`src/rtl/hazard_ctrl.sv`:
```
`default_nettype none
// ============================================================================
// Module   : hazard_ctrl
// Purpose  : Pipeline hazard controller for load-use stalls, taken-branch
//            flushes and memory freezes, with saturating performance counters.
// Revision : 1.0 - initial release
// ============================================================================
module hazard_ctrl #(
    parameter int LOAD_STALL_CYC = 1,
    parameter int CNT_W          = 16
) (
    input  logic             clk_HZ,
    input  logic             rst_HZ,
    input  logic [4:0]       Rs1_addr_ID,
    input  logic [4:0]       Rs2_addr_ID,
    input  logic             Rs1_used_ID,
    input  logic             Rs2_used_ID,
    input  logic [4:0]       Rd_addr_EX,
    input  logic             RegWrite_EX,
    input  logic [1:0]       MemtoReg_EX,
    input  logic             Taken_EX,
    input  logic             Mem_busy,
    output logic             en_PC,
    output logic             en_IFID,
    output logic             en_IDEX,
    output logic             en_EXMEM,
    output logic             en_MEMWB,
    output logic             flush_IFID,
    output logic             flush_IDEX,
    output logic [1:0]       state_HZ,
    output logic [CNT_W-1:0] stall_cnt,
    output logic [CNT_W-1:0] flush_cnt,
    output logic [CNT_W-1:0] freeze_cnt
);

    typedef enum logic [1:0] {
        ST_RUN    = 2'd0,
        ST_STALL  = 2'd1,
        ST_FREEZE = 2'd2
    } state_t;

    localparam logic [2:0]       c_STALL_INIT = 3'(LOAD_STALL_CYC - 1);
    localparam logic [CNT_W-1:0] c_CNT_ONE    = {{(CNT_W-1){1'b0}}, 1'b1};

    state_t           state_q, state_d;
    state_t           saved_q, saved_d;
    logic [2:0]       rem_q, rem_d;
    logic [CNT_W-1:0] stall_cnt_q, stall_cnt_d;
    logic [CNT_W-1:0] flush_cnt_q, flush_cnt_d;
    logic [CNT_W-1:0] freeze_cnt_q, freeze_cnt_d;

    logic   w_load_use;
    state_t w_mode;
    logic   w_stall_inc;
    logic   w_flush_inc;
    logic   w_freeze_inc;

    assign w_load_use = RegWrite_EX && (MemtoReg_EX == 2'b01) && (Rd_addr_EX != 5'd0) &&
                        ((Rs1_used_ID && (Rs1_addr_ID == Rd_addr_EX)) ||
                         (Rs2_used_ID && (Rs2_addr_ID == Rd_addr_EX)));

    // While frozen, behave as the state we were frozen out of.
    assign w_mode = (state_q == ST_FREEZE) ? saved_q : state_q;

    always_comb begin
        state_d      = state_q;
        saved_d      = saved_q;
        rem_d        = rem_q;
        w_stall_inc  = 1'b0;
        w_flush_inc  = 1'b0;
        w_freeze_inc = 1'b0;
        en_PC        = 1'b1;
        en_IFID      = 1'b1;
        en_IDEX      = 1'b1;
        en_EXMEM     = 1'b1;
        en_MEMWB     = 1'b1;
        flush_IFID   = 1'b0;
        flush_IDEX   = 1'b0;

        if (Mem_busy) begin
            en_PC        = 1'b0;
            en_IFID      = 1'b0;
            en_IDEX      = 1'b0;
            en_EXMEM     = 1'b0;
            en_MEMWB     = 1'b0;
            state_d      = ST_FREEZE;
            saved_d      = w_mode;
            w_freeze_inc = 1'b1;
        end else if (w_mode == ST_STALL) begin
            // EX holds a bubble here, so a taken branch cannot be real.
            en_PC       = 1'b0;
            en_IFID     = 1'b0;
            flush_IDEX  = 1'b1;
            w_stall_inc = 1'b1;
            rem_d       = rem_q - 3'd1;
            state_d     = (rem_d == 3'd0) ? ST_RUN : ST_STALL;
        end else if (Taken_EX) begin
            flush_IFID  = 1'b1;
            flush_IDEX  = 1'b1;
            w_flush_inc = 1'b1;
            state_d     = ST_RUN;
        end else if (w_load_use) begin
            en_PC       = 1'b0;
            en_IFID     = 1'b0;
            flush_IDEX  = 1'b1;
            w_stall_inc = 1'b1;
            rem_d       = c_STALL_INIT;
            state_d     = (c_STALL_INIT != 3'd0) ? ST_STALL : ST_RUN;
        end else begin
            state_d = ST_RUN;
        end

        if (rst_HZ) begin
            en_PC      = 1'b0;
            en_IFID    = 1'b0;
            en_IDEX    = 1'b0;
            en_EXMEM   = 1'b0;
            en_MEMWB   = 1'b0;
            flush_IFID = 1'b0;
            flush_IDEX = 1'b0;
        end
    end

    // Saturating counters: hold at all-ones instead of wrapping.
    always_comb begin
        stall_cnt_d  = stall_cnt_q;
        flush_cnt_d  = flush_cnt_q;
        freeze_cnt_d = freeze_cnt_q;
        if (w_stall_inc && !(&stall_cnt_q)) begin
            stall_cnt_d = stall_cnt_q + c_CNT_ONE;
        end
        if (w_flush_inc && !(&flush_cnt_q)) begin
            flush_cnt_d = flush_cnt_q + c_CNT_ONE;
        end
        if (w_freeze_inc && !(&freeze_cnt_q)) begin
            freeze_cnt_d = freeze_cnt_q + c_CNT_ONE;
        end
    end

    always_ff @(posedge clk_HZ or posedge rst_HZ) begin
        if (rst_HZ) begin
            state_q      <= ST_RUN;
            saved_q      <= ST_RUN;
            rem_q        <= 3'd0;
            stall_cnt_q  <= '0;
            flush_cnt_q  <= '0;
            freeze_cnt_q <= '0;
        end else begin
            state_q      <= state_d;
            saved_q      <= saved_d;
            rem_q        <= rem_d;
            stall_cnt_q  <= stall_cnt_d;
            flush_cnt_q  <= flush_cnt_d;
            freeze_cnt_q <= freeze_cnt_d;
        end
    end

    assign state_HZ   = state_q;
    assign stall_cnt  = stall_cnt_q;
    assign flush_cnt  = flush_cnt_q;
    assign freeze_cnt = freeze_cnt_q;

endmodule
`default_nettype wire

```
`config.mk`:
```
export PLATFORM = asap7
export DESIGN_NAME = hazard_ctrl
export DESIGN_NICKNAME = d
export VERILOG_FILES = /design/src/rtl/hazard_ctrl.sv
export SDC_FILE = /design/constraint.sdc
export NUM_CORES = 1
export LEC_CHECK = 0
export BUFFER_PORTS_ARGS = -buffer_cell BUFx2_ASAP7_75t_R
export CORE_UTILIZATION = 59
export CORNER = BC
export DETAILED_ROUTE_END_ITERATION = 6
export PLACE_DENSITY = 0.87
export SLEW_MARGIN = 20
export SYNTH_ARGS = -nofsm -noshare
export SYNTH_HDL_FRONTEND = slang
export SYNTH_SLANG_ARGS = --single-unit
export TNS_END_PERCENT = 50
```
`constraint.sdc`:
```
# times in ps, capacitances in fF
create_clock -name clk_HZ -period 490 [get_ports clk_HZ]
set_input_delay 98 -clock clk_HZ [delete_from_list [all_inputs] [get_ports clk_HZ]]
set_output_delay 98 -clock clk_HZ [all_outputs]
set_load 0.5 [all_outputs]
```
==> run metrics, run 1 <==
status completed; Avg WL per Cell 1.57 microns; Die Y 10.6 microns; largest cells by area after synthesis DFFASRHQNx1 48%, XNOR2x2 13%, INVx1 6.6%; Crit path top cell by count BUFx2; synth unique cells 33; Area growth, synth to finish 23.2%; peak per-stage delay on the critical path 26 ps; CP startpoint kind primary input; Detail Route Antenna Nets 0; cells resized by post-CTS repair 0; Worst Skew 5.10 ps; Final Cycle Share 69.7%; core area 71.4 sq um; count leader, synth INVx1; vias in the first global route 3020; crit-path cells BUFx2 -> XNOR2x2 -> AND2x2 -> AND5x1 -> OA211x2 -> OR4x1 -> INVx1 -> BUFx2; Synth Register Bits 55; final layout net count 451; Peak VDD IR 2.17 mV; TritonCTS Buffers 5; CTS Sinks 55; clock-pin transition on the worst setup and hold timing paths 36 ps; CTS Hold Bufs 0; First-pass DRT Iterations 4; Hold/Removal Path Class flop to flop; M3 WL 388 microns; Req. time, crit path 392 ps; vias after detailed routing 3001; Worst Tran Pin Value 198 ps; TritonCTS clock tree built; Initial Util 60.7%; Yosys top cell by area DFFASRHQNx1; H-tree levels 2; Mapped Cells 293; IO Pins 81; GRT Total Usage 8.84%; Port Buf Inserts 80; DR top layer M5; dpl hpwl 621 microns; die outline area 112 sq um; Post-Syn Area 43.4 sq um; Leak 0.0283 uW; Post-Route WL 770 microns; Synth top cells by count 65 x INVx1, 55 x DFFASRHQNx1, 36 x XNOR2x2, 15 x OR3x1, 12 x AND3x1; total grt overflow 0; post-CTS setup buffer count 0; Horiz. Die Dim 10.6 microns; crit path DAT 243 ps; placed cells 482; critical path fanouts, max 3; Slew HR 38.1%; DRT M2 WL 259 microns; first-pass GRT wire length 1.31 mm; top cell type's share of synthesized area 48.1%; Slew Viols, Final 0; minimum clock period 341 ps; setup_tns 0 ps; share of post-route cells with drive strength above 1 36.7%; FMAX 2930 MHz; worst setup path class primary input to output port; num rows 31; PD cells 10600 nW/um^2; maximum clock insertion buffer count 2; count of final hold-check violations 0; GP Congestion 0.555; largest net degree at the start of global routing 33; crit end category output port; syn avg cell area 0.148 sq um; Async SR Flop Fraction 100%; root buffer cell BUFx2; initial DRC count 86; Top delay family on crit path simple AND/OR/NAND/NOR gates; Final Setup Violations 0; dominant synthesized flop cell DFFASRHQNx1; synthesis warning total 1; Slowest-stage cell, CP OR4x1; drc violations 0; Non-Filler Instances 490; unrepaired setup endpoints after global routing no; WP buf/inv 3; Skew-Pair Late Insertion Delay 44 ps; Max Cap Viol 0; M4 wire length 95 microns; DR vias/cell 6.12; sequential-to-total area share from yosys stat 48.1%; antenna diode count 0
## sequential cells by signal, indices dropped and copies added (netlist names)
register,flops
flush_cnt,16
freeze_cnt,16
rem_q,3
saved_q,2
stall_cnt,16
state_HZ,2
## cell families after synthesis
group / Yosys count / share of synthesized area [%]
other cells: 1 / 0.101
simple gates: 92 / 20.4
xor+xnor: 40 / 14.9
compound gates: 31 / 8.17
buf+inv: 74 / 8.30
flops: 55 / 48.1
## area by class of cell
cell class,count,area [sq um]
clock buffers,5,0.365
clock inverters,3,0.277
fillers,348,18.0
inverters,66,2.92
multi-input cells,163,18.9
flip-flops and latches,55,20.8
well taps,62,1.81
tie cells,55,2.41
repair buffers,81,5.92
## where the power goes
part           switching, uW  internal, uW  total (uW)
sequential              50.1           216         267
clock                   57.1          19.1        76.2
combinational           91.4           134         226
total                    199           370         568
## worst reg2reg max path, stage by stage, from the launching register on
cell	delay (ps)
DFFASRHQNx1	60
OR4x1	33
OR2x2	19
OR5x1	41
OR4x1	56
AND3x1	25
AND3x1	13
XNOR2x2	20
## layout by cell type, fill, tap and decap left out, drive strengths merged, types with 2 or more instances in the layout
| master | instances |
|---|---|
| XNOR2 | 40 |
| NAND2 | 8 |
| BUF | 86 |
| OAI21 | 8 |
| AND2 | 8 |
| AND5 | 2 |
| DFFASRHQN | 55 |
| AO21 | 5 |
| OR4 | 12 |
| INV | 69 |
| TIEHI | 55 |
| OA211 | 3 |
| AOI22 | 2 |
| AOI21 | 4 |
| OR2 | 7 |
| AND3 | 12 |
| OR5 | 8 |
| NOR2 | 8 |
| OA21 | 6 |
| OR3 | 16 |
| AND4 | 10 |
## final timing paths
| check | startpoint | cells past startpoint | end | slack (ps) |
|---|---|---|---|---|
| setup reg to reg | stall_cnt[1]$_DFFE_PP0P_ | 7 | stall_cnt[9]$_DFFE_PP0P_ | 214 |
| hold / removal | freeze_cnt[15]$_DFFE_PP0P_ | 1 | freeze_cnt[15]$_DFFE_PP0P_ | 40 |
| max in group asynchronous | rst_HZ | 3 | flush_cnt[1]$_DFFE_PP0P_ | 293 |
| min in group asynchronous | rst_HZ | 2 | freeze_cnt[15]$_DFFE_PP0P_ | 99 |
| setup / recovery | Rd_addr_EX[2] | 8 | en_IFID | 149 |
| hold reg to reg | freeze_cnt[15]$_DFFE_PP0P_ | 1 | freeze_cnt[15]$_DFFE_PP0P_ | 40 |
## stage by stage
stage	instance area (sq um)	hold WS (ps)	setup WS [ps]	power (uW)	util, %
after floorplan	45.7	37.9	171	430	-
after global placement	52.8	39.5	152	493	73.9
after detailed placement	52.8	39.2	150	498	73.9
after CTS	53.4	39.8	150	571	74.8
after global routing	53.4	40.4	146	590	74.8
final	53.4	39.6	149	568	74.8
## per-layer routing
| metal | up-vias | global-route usage [%] |
|---|---|---|
| M1 | 1155 | - |
| M2 | 1628 | 17.8 |
| M3 | 180 | 18.6 |
| M4 | 38 | 4.42 |
| M5 | 0 | 2.32 |
| M6 | 0 | 0 |
| M7 | - | 0 |
Note: power is estimated with default switching activity, not from simulation.
==> inputs of run 2 (changes only) <==
Settings changed: CORE_UTILIZATION 59 to 55, PLACE_DENSITY 0.87 to 0.82.
Clock period 490 ps to 330 ps, I/O delays scaled along.
==> run 2 against run 1 <==
  * Critical path type is now flop to output port
  * Total power is 46% higher
  * Non-clock buffer count up 1
  * Via count is 2.3% lower
  * Global-route usage decreased by 1.2 points
  * Sequential power up 48%
  * First-iteration DRC count fell by 47%
==> run metrics, run 2 (same netlist as run 1, synthesis figures left out) <==
vias after detailed routing 2932 (-2.3%); setup_tns 0 ps (unchanged); Hold/Removal Path Class primary input to flop; final layout net count 452 (+0.22%); CTS Sinks 55 (unchanged); area of the multi-input gates 18.9 sq um (unchanged); Worst Skew 5.01 ps (-0.0941 ps); largest net degree at the start of global routing 29 (-12%); crit path DAT 214 ps (-29 ps); drc violations 0 (unchanged); Initial Util 57.0% (-3.7 points); Net Sw Frac 34.1% (-0.86 points); Peak VDD IR 3.66 mV (+69%); die outline area 118 sq um (+5.9%); dpl hpwl 604 microns (-2.7%); total grt overflow 0 (unchanged); Req. time, crit path 264 ps (-128 ps); net switching power 283 uW (+42%); Slew HR 78.4% (+40 points); M4 wire length 95 microns (unchanged); Reg area 20.8 sq um (unchanged); vias in the first global route 2770 (-8.3%); H-tree levels 2 (unchanged); internal power 547 uW (+48%); Area growth, synth to finish 23.2% (about the same); Avg WL per Cell 1.48 microns (-5.7%); most common cell after layout, fill and taps aside BUFx2; Die Y 10.9 microns (+2.9%); Slowest-stage cell, CP DFFASRHQNx1; GP Congestion 0.552 (-0.70%); PD cells 15500 nW/um^2 (+46%); final core occ 70.3% (-4.5 points); clock-pin transition on the worst setup and hold timing paths 32 ps (-4 ps); placed cells 485 (+0.62%); DRT M2 WL 267 microns (+3.1%); Top delay family on crit path flip-flops; Max Cap Viol 0 (unchanged); CP startpoint kind flop; post-CTS setup buffer count 0 (unchanged); GRT Total Usage 7.67% (-1.2 points); Detail Route Antenna Nets 0 (unchanged); status completed; worst setup path class flop to output port; DR vias/cell 5.96 (-2.7%); TritonCTS Buffers 5 (unchanged); IO Pins 81 (unchanged); minimum clock period 280 ps; most frequent cells in the layout 86 x BUFx2, 65 x INVx1, 55 x DFFASRHQNx1, 55 x TIEHIx1, 36 x XNOR2x2; crit-path cells INVx3 -> AND4x1 -> AO21x1 -> OR3x1 -> AND2x2 -> BUFx2; root buffer cell BUFx2; first-pass GRT wire length 1.24 mm (-5.4%); critical path fanouts, max 8 (+5); Final Setup Violations 0 (unchanged); count of final hold-check violations 0 (unchanged); TritonCTS clock tree built; Fillers 400 (+15%); part of the power in the clock network 12.0% (-1.4 points); cells resized by post-CTS repair 0 (unchanged); FMAX 3570 MHz; Skew-Pair Late Insertion Delay 42 ps (-2 ps); unrepaired setup endpoints after global routing no; First-pass DRT Iterations 4 (unchanged); Non-Filler Instances 492 (+0.41%); Horiz. Die Dim 10.9 microns (+2.9%); Leak 0.0282 uW (-0.19%); CTS Hold Bufs 0 (unchanged); WP buf/inv 2 (-1); maximum clock insertion buffer count 2 (unchanged); Port Buf Inserts 80 (unchanged); Reg power frac 47.5% (+0.6 points); peak per-stage delay on the critical path 64 ps (+38 ps); Combinational Power Share 40.4% (+0.7 points); Slew Viols, Final 0 (unchanged); Final Cycle Share 84.9%; core area 76.0 sq um (+6.5%); share of post-route cells with drive strength above 1 36.7% (unchanged); Post-Route WL 729 microns (-5.3%); initial DRC count 46 (-47%); M3 WL 344 microns (-11%); Worst Tran Pin Value 69.2 ps (-129 ps); antenna diode count 0 (unchanged); crit end category output port; num rows 32 (+3.2%)
run 2: cell types whose count changed in the layout (fill, tap and decap cells not counted):
cell   delta
INVx4     -2
BUFx2     +1
BUFx3     +1
INVx3     +1
INVx5     -1
run 2: final timing paths:
path,from,endpoint,slack [ps],depth (start not counted)
setup / recovery,state_HZ[1]$_DFF_PP0_,flush_IDEX,50,6
hold / removal,Mem_busy,state_HZ[1]$_DFF_PP0_,34,1
setup reg to reg,stall_cnt[1]$_DFFE_PP0P_,stall_cnt[9]$_DFFE_PP0P_,56,7
hold reg to reg,saved_q[1]$_DFFE_PP0P_,saved_q[1]$_DFFE_PP0P_,40,1
max in group asynchronous,rst_HZ,stall_cnt[11]$_DFFE_PP0P_,259,3
min in group asynchronous,rst_HZ,state_HZ[1]$_DFF_PP0_,46,3
run 2: per-stage QoR:
stage          hold slack [ps]  cell area, sq um  power (uW)  worst slack (ps)
6_report                  34.3              53.4         830              49.7
5_1_grt                   33.2              53.4         863              42.6
4_1_cts                   33.4              53.4         836              50.4
3_5_place_dp              39.3              52.9         740              51.7
2_1_floorplan             37.9              45.7         639              67.4
3_3_place_gp              39.5              52.9         733              54.4
run 2: area by class of cell:
type | count | share of cell area (%)
clock inverters | 1 | 0.136
inverters | 66 | 5.46
tie cells | 55 | 4.50
clock buffers | 6 | 0.819
repair buffers | 82 | 11.2
flip-flops and latches | 55 | 39.0
multi-input cells | 163 | 35.3
well taps | 64 | 3.49
run 2: power by group through the flow:
stage               Clock [uW]  Combinational [uW]  Sequential (uW)
global placement             0                 333              400
floorplan                    0                 246              393
global route               107                 354              401
detailed placement           0                 337              403
finish                    99.8                 336              395
CTS                        102                 339              395
run 2: worst register-to-register path: stages, from the launching register on:
cell and delay (ps):
DFFASRHQNx1 59, OR4x1 33, OR2x2 19, OR5x1 42, OR4x1 55, AND3x1 25
AND3x1 13, XNOR2x2 20
run 2: metal layers:
layer,vias up,part of all wire [%],GRT usage [%]
M1,1155,-,-
M5,0,3.2,1.98
M2,1556,37,17.1
M4,35,13,4.08
M3,186,47,14.7
M6,0,0,0
M7,-,0,0
==> inputs of run 3 (changes only) <==
Settings changed: CORE_UTILIZATION 55 to 49, PLACE_DENSITY 0.82 to 0.78.
Clock period 330 ps to 250 ps, I/O delays scaled along.
==> run 3 against run 2 <==
  * Combinational power is 52% higher
  * Highest routed layer unchanged
  * Design area is 6.5% higher
  * Sequential power is 27% higher
  * Setup slack worse by 46 ps
  * Critical path depth is 1 higher
  * Largest power group is now combinational logic
  * Clock skew hardly changed
  * Non-clock buffer count is 33 higher
  * Cell count is 7.7% higher
  * Worst hold slack worse by 28 ps
  * Core utilization is 3.9 points lower
  * Die area is 9.9% higher
  * Clock power is 80% higher
==> run metrics, run 3 (same netlist as run 1, synthesis figures left out) <==
Die Y 11.4 microns (+4.9%); share of post-route cells with drive strength above 1 41.8% (+5.1 points); status completed; CTS Hold Bufs 0 (unchanged); CTS Sinks 55 (unchanged); clock-pin transition on the worst setup and hold timing paths 37 ps (+5 ps); IO Pins 81 (unchanged); Final Cycle Share 98.3%; Slew Viols, Final 0 (unchanged); crit-path cells OR3x1 -> OR5x1 -> OR5x1 -> NAND2x2 -> OR5x2 -> OR3x2 -> XNOR2x1; count of final hold-check violations 0 (unchanged); antenna diode count 0 (unchanged); root buffer cell BUFx2; most common cell after layout, fill and taps aside BUFx2; Top delay family on crit path simple AND/OR/NAND/NOR gates; dpl hpwl 643 microns (+6.3%); Worst Tran Pin Value 126 ps (+56.6 ps); Max Cap Viol 0 (unchanged); initial DRC count 52 (+13%); final layout net count 485 (+7.3%); total grt overflow 0 (unchanged); die outline area 130 sq um (+9.9%); Crit path top cell by count OR5x1; core area 85.8 sq um (+13%); PD cells 21000 nW/um^2 (+35%); H-tree levels 2 (unchanged); largest net degree at the start of global routing 52 (+79%); first-pass GRT wire length 1.33 mm (+7.4%); Fillers 462 (+16%); Worst Skew 5.03 ps (+0.0157 ps); worst setup path class flop to flop; GP Congestion 0.545 (-1.1%); critical path fanouts, max 6 (-2); unrepaired setup endpoints after global routing no; First-pass DRT Iterations 4 (unchanged); peak per-stage delay on the critical path 49 ps (-15 ps); FMAX 4070 MHz; num rows 34 (+6.3%); Skew-Pair Late Insertion Delay 44 ps (+2 ps); Hold/Removal Path Class primary input to async pin; Slowest-stage cell, CP DFFASRHQNx1; crit end category flop; Req. time, crit path 279 ps (+15 ps); DR vias/cell 5.95 (-0.14%); Post-Route WL 799 microns (+9.6%); maximum clock insertion buffer count 2 (unchanged); TritonCTS Buffers 5 (unchanged); worst hold slack 6.17 ps (-28.1 ps); vias after detailed routing 3154 (+7.6%); Leak 0.0318 uW (+13%); Final Setup Violations 0 (unchanged); drc violations 0 (unchanged); CP startpoint kind flop; Initial Util 50.6% (-6.5 points); vias in the first global route 3062 (+11%); final worst slack 4.14 ps (-45.6 ps); Peak VDD IR 5.52 mV (+51%); Horiz. Die Dim 11.4 microns (+4.9%); TritonCTS clock tree built; GRT Total Usage 7.54% (-0.13 points); DP Worst Slack -6.78 ps (-58.4 ps); minimum clock period 246 ps; Port Buf Inserts 80 (unchanged); Detail Route Antenna Nets 0 (unchanged); WP buf/inv 0 (-2); Area growth, synth to finish 31.2%; crit path DAT 275 ps (+61 ps); most frequent cells in the layout 85 x BUFx2, 65 x INVx1, 55 x DFFASRHQNx1, 55 x TIEHIx1, 36 x XNOR2x2; Avg WL per Cell 1.51 microns (+1.7%); Slew HR 60.7% (-18 points)
==> run 3: layout make-up <==
| class | instances | area (sq um) | share of cell area, % |
|---|---|---|---|
| sequential | 55 | 20.8 | 36.6 |
| multi-input combinational | 163 | 18.9 | 33.2 |
| timing repair buffer | 115 | 9.01 | 15.8 |
| inverter | 66 | 2.92 | 5.12 |
| tie | 55 | 2.41 | 4.23 |
| tap | 68 | 1.98 | 3.48 |
| clock buffer | 7 | 0.773 | 1.36 |
| clock inverter | 1 | 0.0729 | 0.128 |
==> run 3: worst register-to-register path, stage delays in order, from the launching register on <==
cell and delay [ps]:
DFFASRHQNx1 49, OR3x1 29, OR5x1 39, OR5x1 41, NAND2x2 17, OR5x2 23, OR3x2 17, XNOR2x1 16
==> run 3: path summary, 6_finish.rpt <==
path,startpoint,end,slack [ps],cells after the start
hold reg to reg,flush_cnt[15]$_DFFE_PP0P_,flush_cnt[15]$_DFFE_PP0P_,40,1
setup reg to reg,freeze_cnt[2]$_DFFE_PP0P_,freeze_cnt[12]$_DFFE_PP0P_,4,7
max in group asynchronous,rst_HZ,stall_cnt[9]$_DFFE_PP0P_,161,3
setup / recovery,freeze_cnt[2]$_DFFE_PP0P_,freeze_cnt[12]$_DFFE_PP0P_,4,7
min in group clk_HZ,Mem_busy,state_HZ[1]$_DFF_PP0_,15,1
hold / removal,rst_HZ,freeze_cnt[15]$_DFFE_PP0P_,6,2
==> run 3: routing by layer <==
| metal | up-vias | routed length (microns) | track usage [%] |
|---|---|---|---|
| M7 | - | 0 | 0 |
| M6 | 0 | 0 | 0 |
| M5 | 0 | 35 | 2.49 |
| M4 | 50 | 78 | 3.04 |
| M3 | 178 | 408 | 16.0 |
| M2 | 1705 | 277 | 15.3 |
| M1 | 1221 | - | - |
==> run 3: power by group <==
part | internal, uW | total [uW] | switching, uW
clock network | 75.4 | 180 | 105
registers | 424 | 503 | 79.0
logic | 303 | 512 | 210
==> run 3: metrics by stage <==
| stage | instance area, sq um | setup TNS (ps) | total power, uW | instances | utilization, % |
|---|---|---|---|---|---|
| 6_report | 56.9 | 0 | 1200 | 530 | 66.4 |
| 5_1_grt | 56.9 | 0 | 1240 | 530 | 66.4 |
| 4_1_cts | 56.5 | 0 | 1200 | 526 | 65.9 |
| 3_5_place_dp | 55.4 | -37.4 | 1020 | 515 | 64.6 |
| 3_3_place_gp | 55.4 | -17.3 | 1010 | 515 | 64.6 |
| 2_1_floorplan | 45.7 | 0 | 844 | 347 | - |
==> run 3: timing repair <==
item                                    CTS  global route
resized for setup                         1             1
pin swaps                                 1             4
setup buffers                             3             4
endpoints found under the setup margin    6             7
cloned                                    0             0
